<file path="src/rtl/cla_sub_32bit_pipe.sv">
// 32-bit subtractor (a - b - borrow_in) built from two 16-bit carry-lookahead halves,
// split across a two-stage valid/ready pipeline with full backpressure.
module cla_sub_32bit_pipe (
    input  logic        clk,
    input  logic        rst,
    input  logic        in_valid,
    output logic        in_ready,
    input  logic [31:0] a,
    input  logic [31:0] b,
    input  logic        borrow_in,
    output logic        out_valid,
    input  logic        out_ready,
    output logic [31:0] diff,
    output logic        borrow_out,
    output logic        overflow,
    output logic        zero
);
    localparam int DATA_W = 32;
    localparam int HALF_W = DATA_W / 2;

    // 16-bit adder: four 4-bit lookahead groups, groups chained by group generate/propagate.
    // Returns {carry_out, sum}.
    function automatic logic [HALF_W:0] cla16(input logic [HALF_W-1:0] x,
                                              input logic [HALF_W-1:0] y,
                                              input logic              cin);
        logic [HALF_W-1:0] g;
        logic [HALF_W-1:0] p;
        logic [HALF_W-1:0] c;
        logic [3:0]        gg;
        logic [3:0]        gp;
        logic [4:0]        gc;
        g     = x & y;
        p     = x ^ y;
        gc[0] = cin;
        for (int k = 0; k < 4; k++) begin
            gg[k] = g[4*k+3]
                  | (p[4*k+3] & g[4*k+2])
                  | (p[4*k+3] & p[4*k+2] & g[4*k+1])
                  | (p[4*k+3] & p[4*k+2] & p[4*k+1] & g[4*k]);
            gp[k] = &p[4*k +: 4];
            gc[k+1] = gg[k] | (gp[k] & gc[k]);
        end
        for (int k = 0; k < 4; k++) begin
            c[4*k] = gc[k];
            for (int i = 1; i < 4; i++) begin
                c[4*k+i] = g[4*k+i-1] | (p[4*k+i-1] & c[4*k+i-1]);
            end
        end
        return {gc[4], p ^ c};
    endfunction

    logic              vld_p1;
    logic              vld_p2;
    logic              adv_p1;
    logic              adv_p2;
    logic [HALF_W-1:0] dlo_p1;
    logic [HALF_W-1:0] ahi_p1;
    logic [HALF_W-1:0] nbhi_p1;
    logic              c16_p1;
    logic [HALF_W:0]   lo_sum;
    logic [HALF_W:0]   hi_sum;
    logic [DATA_W-1:0] diff_nx;
    logic              ovf_nx;
    logic [DATA_W-1:0] diff_p2;
    logic              bout_p2;
    logic              ovf_p2;
    logic              zero_p2;

    assign adv_p2   = !vld_p2 || out_ready;
    assign adv_p1   = !vld_p1 || adv_p2;
    assign in_ready = adv_p1;

    // Stage 1: low half, subtraction as a + ~b + ~borrow_in
    assign lo_sum = cla16(a[HALF_W-1:0], ~b[HALF_W-1:0], ~borrow_in);

    always_ff @(posedge clk or posedge rst) begin
        if (rst) begin
            vld_p1 <= 1'b0;
        end else if (adv_p1) begin
            vld_p1 <= in_valid;
        end
    end

    always_ff @(posedge clk) begin
        if (adv_p1 && in_valid) begin
            dlo_p1  <= lo_sum[HALF_W-1:0];
            c16_p1  <= lo_sum[HALF_W];
            ahi_p1  <= a[DATA_W-1:HALF_W];
            nbhi_p1 <= ~b[DATA_W-1:HALF_W];
        end
    end

    // Stage 2: high half and flags; sign of b is recovered from the inverted copy
    assign hi_sum  = cla16(ahi_p1, nbhi_p1, c16_p1);
    assign diff_nx = {hi_sum[HALF_W-1:0], dlo_p1};
    assign ovf_nx  = (ahi_p1[HALF_W-1] != ~nbhi_p1[HALF_W-1])
                  && (diff_nx[DATA_W-1] != ahi_p1[HALF_W-1]);

    always_ff @(posedge clk or posedge rst) begin
        if (rst) begin
            vld_p2  <= 1'b0;
            diff_p2 <= '0;
            bout_p2 <= 1'b0;
            ovf_p2  <= 1'b0;
            zero_p2 <= 1'b0;
        end else if (adv_p2) begin
            vld_p2 <= vld_p1;
            if (vld_p1) begin
                diff_p2 <= diff_nx;
                bout_p2 <= ~hi_sum[HALF_W];
                ovf_p2  <= ovf_nx;
                zero_p2 <= (diff_nx == '0);
            end
        end
    end

    assign out_valid  = vld_p2;
    assign diff       = diff_p2;
    assign borrow_out = bout_p2;
    assign overflow   = ovf_p2;
    assign zero       = zero_p2;
endmodule

</file>
<file path="config.mk">
export PLATFORM = asap7
export DESIGN_NAME = cla_sub_32bit_pipe
export DESIGN_NICKNAME = d
export VERILOG_FILES = /design/src/rtl/cla_sub_32bit_pipe.sv
export SDC_FILE = /design/constraint.sdc
export NUM_CORES = 1
export LEC_CHECK = 0
export BUFFER_PORTS_ARGS = -buffer_cell BUFx2_ASAP7_75t_R
export CAP_MARGIN = 20
export CORE_MARGIN = 2.5
export CORE_UTILIZATION = 25
export CORNER = BC
export CTS_BUF_LIST = BUFx8_ASAP7_75t_R
export DETAILED_ROUTE_END_ITERATION = 16
export GPL_ROUTABILITY_DRIVEN = 1
export SLEW_MARGIN = 10
export SYNTH_ARGS = -nofsm -noshare
export SYNTH_HDL_FRONTEND = slang
export SYNTH_SLANG_ARGS = --single-unit
</file>
<file path="constraint.sdc">
# times in ps, capacitances in fF
create_clock -name clk -period 660 [get_ports clk]
set_input_delay 132 -clock clk [delete_from_list [all_inputs] [get_ports clk]]
set_output_delay 132 -clock clk [all_outputs]
set_load 3 [all_outputs]
</file>
### Word-level counts from Yosys, hierarchy flattened

Cells that the tools add are included.

* reductions and logical operators: 16
* equality and inequality tests: 2
* bitwise logic cells: 139

Operators with widths (number)
* $and 1x1->1: 72
* $xor 16x16->16: 4
* $or 1x1->1: 56
* $and 16x16->16: 2
* $logic_not 32->1: 1
* $not 16->16: 2
* $reduce_and 4->1: 8
* $not 1->1: 3
* $logic_and 1x1->1: 2
* $logic_not 1->1: 2
* $logic_or 1x1->1: 2
* $ne 1x1->1: 2
* $reduce_and 2->1: 1

* output and inout port bits: 37
* flip-flop bits (word level): 86
* input port bits: 69

### Logic depth before layout (Yosys ltp)

* depth in word-level cells: 19
* depth in mapped cells: 16

### Least setup slack after synthesis

OpenSTA, ideal clock, no wires.

* path kind: in2reg
* start point: input port b[0]
* end point: register c16_p1
* arrival time: 386.4 ps
* data required time: 644.8 ps
* library setup time: 15.2 ps
* stages: 15
* path slack: 258.4 ps
* path through: INVx1 -> FAx1 -> MAJx2 -> AO221x1 -> OA211x2 -> OA211x2 -> FAx1 -> INVx1 -> FAx1 -> INVx1 -> FAx1 -> INVx1 -> FAx1 -> AND3x1 -> AO21x1

* word-level cells in the longest chain between the ends: 11
* elaborated cells on any way between the ends: 14
* those cells by class: bitwise (13); reduce/logical (1)

Ends and longest elaborated chain
* start, declared: RTL line 9 `input logic [31:0] b,`
* $not 16->16 *: RTL line 74 `assign lo_sum = cla16(a[HALF_W-1:0], ~b[HALF_W-1:0], ~borrow_in);`
* $xor 16x16->16 or $and 16x16->16 (tied branches): RTL line 33, 32
* $reduce_and 4->1 or $and 1x1->1 (tied branches): RTL line 40, 39
* $and 1x1->1 or $or 1x1->1 (tied branches): RTL line 41, 39
* $or 1x1->1 *: RTL line 41 `gc[k+1] = gg[k] | (gp[k] & gc[k]);`
* $and 1x1->1 *: RTL line 41
* $or 1x1->1 *: RTL line 41
* $and 1x1->1 *: RTL line 41
* $or 1x1->1 *: RTL line 41
* $and 1x1->1 *: RTL line 41
* $or 1x1->1 *: RTL line 41
* via lo_sum[16]: RTL line 60 `logic [HALF_W:0] lo_sum;`
* end signal, assigned: RTL line 87 `c16_p1 <= lo_sum[HALF_W];`
* end, declared: RTL line 59 `logic c16_p1;`

The timed path passes the listed nets; every way through them passes the cells marked *.
A chain may end at the register's enable or synchronous reset.

### Worst setup path after layout

* start point: register nbhi_p1[0]
* end point: register zero_p2, in the netlist zero

* word-level cells in the longest chain between the ends: 16
* elaborated cells on any way between the ends: 37
* those cells by class: bitwise (35); reduce/logical (2)

Ends and longest elaborated chain
* start, declared: RTL line 58 `logic [HALF_W-1:0] nbhi_p1;`
* start signal, assigned: RTL line 89 `nbhi_p1 <= ~b[DATA_W-1:HALF_W];`
* $xor 16x16->16 or $and 16x16->16 (tied branches): RTL line 33, 32
* $reduce_and 4->1 or $and 1x1->1 (tied branches): RTL line 40, 39
* $and 1x1->1 or $or 1x1->1 (tied branches): RTL line 41, 39
* $or 1x1->1: RTL line 41
* $and 1x1->1: RTL line 41
* $or 1x1->1: RTL line 41
* $and 1x1->1: RTL line 41
* $or 1x1->1: RTL line 41
* $and 1x1->1: RTL line 46 `c[4*k+i] = g[4*k+i-1] | (p[4*k+i-1] & c[4*k+i-1]);`
* $or 1x1->1: RTL line 46
* $and 1x1->1: RTL line 46
* $or 1x1->1: RTL line 46
* $and 1x1->1: RTL line 46
* $or 1x1->1: RTL line 46
* $xor 16x16->16 *: RTL line 49 `return {gc[4], p ^ c};`
* $logic_not 32->1 *: RTL line 112 `zero_p2 <= (diff_nx == '0);`
* end signal, assigned: RTL line 112
* end, declared: RTL line 67 `logic zero_p2;`

Mark *: on every way between the ends. The rest lies on a longest branch, timed or not.

==> impl_metrics.env <==
export IMPL_fin_worst_skew_ps=3.305
export IMPL_synthCells=473
export IMPL_final_net_count=703
export IMPL_cts_hold_buffers_added=0
export IMPL_crit_path_end_kind="flop"
export IMPL_postRouteAntennaNets=0
export IMPL_worst_pin_slew_ps=226.0
export IMPL_max_cap_viol_count=0
export IMPL_worst_ir_drop_vdd_mv=2.014
export IMPL_synth_async_reset_ratio_pct=43.02
export IMPL_grt_setup_unrepaired="no"
export IMPL_setup_total_negative_slack_ps=0
export IMPL_diodes=0
export IMPL_detailroute_via_count=4211
export IMPL_drt_pass1_iter_count=4
export IMPL_route_detailed_wl_per_inst_um=2.126
export IMPL_holdWs_ps=40.21
export IMPL_wl_m3_um=645
export IMPL_critical_path_reg2reg_startpoint="nbhi_p1[0]$_DFFE_PP_"
export IMPL_final_cell_mix="105 x BUFx2_ASAP7_75t_R, 89 x INVx1_ASAP7_75t_R, 49 x DFFHQNx1_ASAP7_75t_R"
export IMPL_cts_clk_slew_worst_paths_ps=15
export IMPL_grt_first_pass_wirelength_um=2344
export IMPL_floorplan_core_area_um2=251.2
export IMPL_post_route_min_period_ps=405.6
export IMPL_grt_overflow_total=0
export IMPL_dieHeight_um=21.13
export IMPL_layout_cell_area_non_filler_um2=79.43
export IMPL_place_hpwl_um=1303
export IMPL_dieArea_um2=446.4
export IMPL_placement_io_buffers=105
export IMPL_outcome="finished, final reports clean"
export IMPL_cp_data_required_time_ps=690
export IMPL_hold_start="overflow$_DFFE_PP0P_"
export IMPL_global_route_usage_total_pct=4.271
export IMPL_layout_cells_non_filler=730
export IMPL_post_cts_setup_buffer_count=0
export IMPL_pin_count_of_the_biggest_net_entering_global_routing=59
export IMPL_cp_max_fo=2
export IMPL_place_detailed_instances=714
export IMPL_m4_length_um=142
export IMPL_finalSetupViolCount=0
export IMPL_hold_path_end="overflow$_DFFE_PP0P_"
export IMPL_synth_cell_types=33
export IMPL_syn_mean_instance_area_um2=0.1375
export IMPL_ys_flop_type="DFFHQNx1_ASAP7_75t_R"
export IMPL_htreeDepth=3
export IMPL_timing_critical_path_buf_inv=2
export IMPL_row_count=58
export IMPL_cts_inserted_buffers=9
export IMPL_placedInstanceArea_um2=76.63
export IMPL_path_cells="INVx1 -> FAx1 -> MAJx2 -> AO221x1 -> AO221x1 -> OA21x2 -> FAx1 -> FAx1 -> INVx1 -> FAx1 -> AND4x1 -> AND5x1 -> AND5x2 -> AND5x2 -> AO22x2"
export IMPL_number_of_warnings_reported_in_the_yosys_synthesis_log=1
export IMPL_timing_critical_path_slowest_stage_cell="FAx1_ASAP7_75t_R"
export IMPL_drcViolationCount=0
export IMPL_timing_critical_path_mode_cell="FAx1_ASAP7_75t_R"
export IMPL_layout_area_overhead_vs_synth_pct=22.15
export IMPL_holdPathStages=1
export IMPL_syn_cell_area_um2=65.03
export IMPL_initial_utilization_pct=25.89
export IMPL_arrival_ps=435
export IMPL_timing_hold_violations_final=0
export IMPL_worstReg2RegEnd="zero$_DFFE_PP0P_"
export IMPL_place_congestion=0.5384
export IMPL_critical_path_max_stage_delay_ps=46
export IMPL_vias_per_cell=5.768
export IMPL_min_period_over_period_pct=61.45
export IMPL_timing_reg2reg_worst_path_depth=15
export IMPL_final_fill_count=1221
export IMPL_critical_path_startpoint_type="flop"
export IMPL_first_iteration_detailed_routing_drc_count=160
export IMPL_power_static_leakage_nw=43.18
export IMPL_relSlewSlack_pct=29.36
export IMPL_cts_tree="built"
export IMPL_timing_final_max_slew_violations=0
export IMPL_critical_path_class="reg2reg"
export IMPL_ys_seq_elements=86
export IMPL_path_delay_family="adder cells"
export IMPL_total_wirelength_of_the_detailed_routed_design_um=1552
export IMPL_cts_root_to_sink_buffers=2
export IMPL_synth_seq_area_share_pct=43.54
export IMPL_rrSetupSlack_ps=254
export IMPL_clock_tree_root_cell="BUFx8_ASAP7_75t_R"
export IMPL_clock_sinks=86
export IMPL_commonest_non_fill_non_tap_cell_in_the_layout="BUFx2_ASAP7_75t_R"
export IMPL_hold_wc_path_type="reg2reg"
export IMPL_postcts_resize_cnt=0
export IMPL_die_width_um=21.13
export IMPL_fmaxAchievable_mhz=2466
export IMPL_m2Wirelength_um=600
export IMPL_number_of_global_route_vias_before_repair=4052
export IMPL_io_pins=106
export IMPL_powerDensity_nw_per_um2=9323
export IMPL_fraction_of_layout_cells_with_a_size_suffix_above_1_pct=35.83
export IMPL_worstSkewPairLatency_ps=43
==> final cells by class <==
class / count / area, um2 / share of cell area (%)
clock inverter: 6 / 1.050 / 1.322
tap: 116 / 3.383 / 4.258
tie: 37 / 1.618 / 2.037
clock buffer: 10 / 1.750 / 2.203
multi-input combinational: 277 / 31.19 / 39.26
timing repair buffer: 109 / 8.238 / 10.37
inverter: 89 / 3.893 / 4.901
sequential: 86 / 28.31 / 35.65
==> where the power goes <==
part | switching, mW | total [mW] | internal [mW] | leakage, nW
clock network | 0.0814 | 0.157 | 0.0761 | 2.03
logic | 0.148 | 0.289 | 0.141 | 29.3
registers | 0.0320 | 0.294 | 0.262 | 11.9
==> kinds of logic after synthesis <==
kind of cell / Yosys count / share of synthesized area [%]
other: 1 / 0.06726
AND/OR/NAND/NOR: 117 / 16.66
flip-flops: 86 / 43.54
AO/OA/AOI/OAI: 109 / 17.40
XOR/XNOR: 18 / 4.439
buffers and inverters: 109 / 8.430
adder cells (fa/ha/maj): 33 / 9.462
==> flip-flops by register name, indices dropped and copies added, names as in the netlist <==
signal and count:
zero 1, out_valid 1, nbhi_p1 16, vld_p1 1
overflow 1, dlo_p1 16, borrow_out 1, diff 32
ahi_p1 16, c16_p1 1
==> metrics by stage <==
stage | power (mW) | setup WS (ps) | utilization [%]
6_report | 0.7405 | 254.4 | 31.63
4_1_cts | 0.7491 | 253.0 | 31.63
3_3_place_gp | 0.5925 | 237.1 | 30.35
2_1_floorplan | 0.5200 | 258.4 | -
3_5_place_dp | 0.5944 | 233.7 | 30.51
5_1_grt | 0.7692 | 241.7 | 31.63
==> cells in the mapped netlist, types with 8 or more instances <==
cell type / instances / area (um2)
NAND2x1_ASAP7_75t_R: 46 / 4.024
AO21x1_ASAP7_75t_R: 37 / 3.237
INVx1_ASAP7_75t_R: 89 / 3.893
XOR2x2_ASAP7_75t_R: 8 / 1.283
FAx1_ASAP7_75t_R: 25 / 5.103
NOR2x1_ASAP7_75t_R: 21 / 1.837
OR3x1_ASAP7_75t_R: 8 / 0.6998
AOI21x1_ASAP7_75t_R: 11 / 1.283
XNOR2x2_ASAP7_75t_R: 10 / 1.604
AND3x1_ASAP7_75t_R: 20 / 1.750
MAJx2_ASAP7_75t_R: 8 / 1.050
DFFHQNx1_ASAP7_75t_R: 49 / 14.29
BUFx2_ASAP7_75t_R: 15 / 1.094
DFFASRHQNx1_ASAP7_75t_R: 37 / 14.03
OA21x2_ASAP7_75t_R: 45 / 4.593
==> routing by layer <==
layer	GRT usage [%]	share of wire (%)	up-vias
M1	-	-	1687
M2	8.975	39	2268
M3	7.019	42	180
M4	2.206	9.1	76
M5	3.109	11	0
M6	0	0	0
M7	0	0	-
==> how the worst max path moves through the flow <==
stage | cells past startpoint | slack [ps] | startpoint | endpoint
final | 15 | 254 | nbhi_p1[0]$_DFFE_PP_ | zero$_DFFE_PP0P_
after global routing | 15 | 242 | c16_p1$_DFFE_PP_ | zero$_DFFE_PP0P_
after global placement | 16 | 237 | b[0] | c16_p1$_DFFE_PP_
after CTS | 15 | 253 | nbhi_p1[0]$_DFFE_PP_ | zero$_DFFE_PP0P_
after detailed placement | 16 | 234 | b[0] | c16_p1$_DFFE_PP_
after floorplan | 15 | 258 | b[0] | c16_p1$_DFFE_PP_
Note: power is estimated with default switching activity, not from simulation.
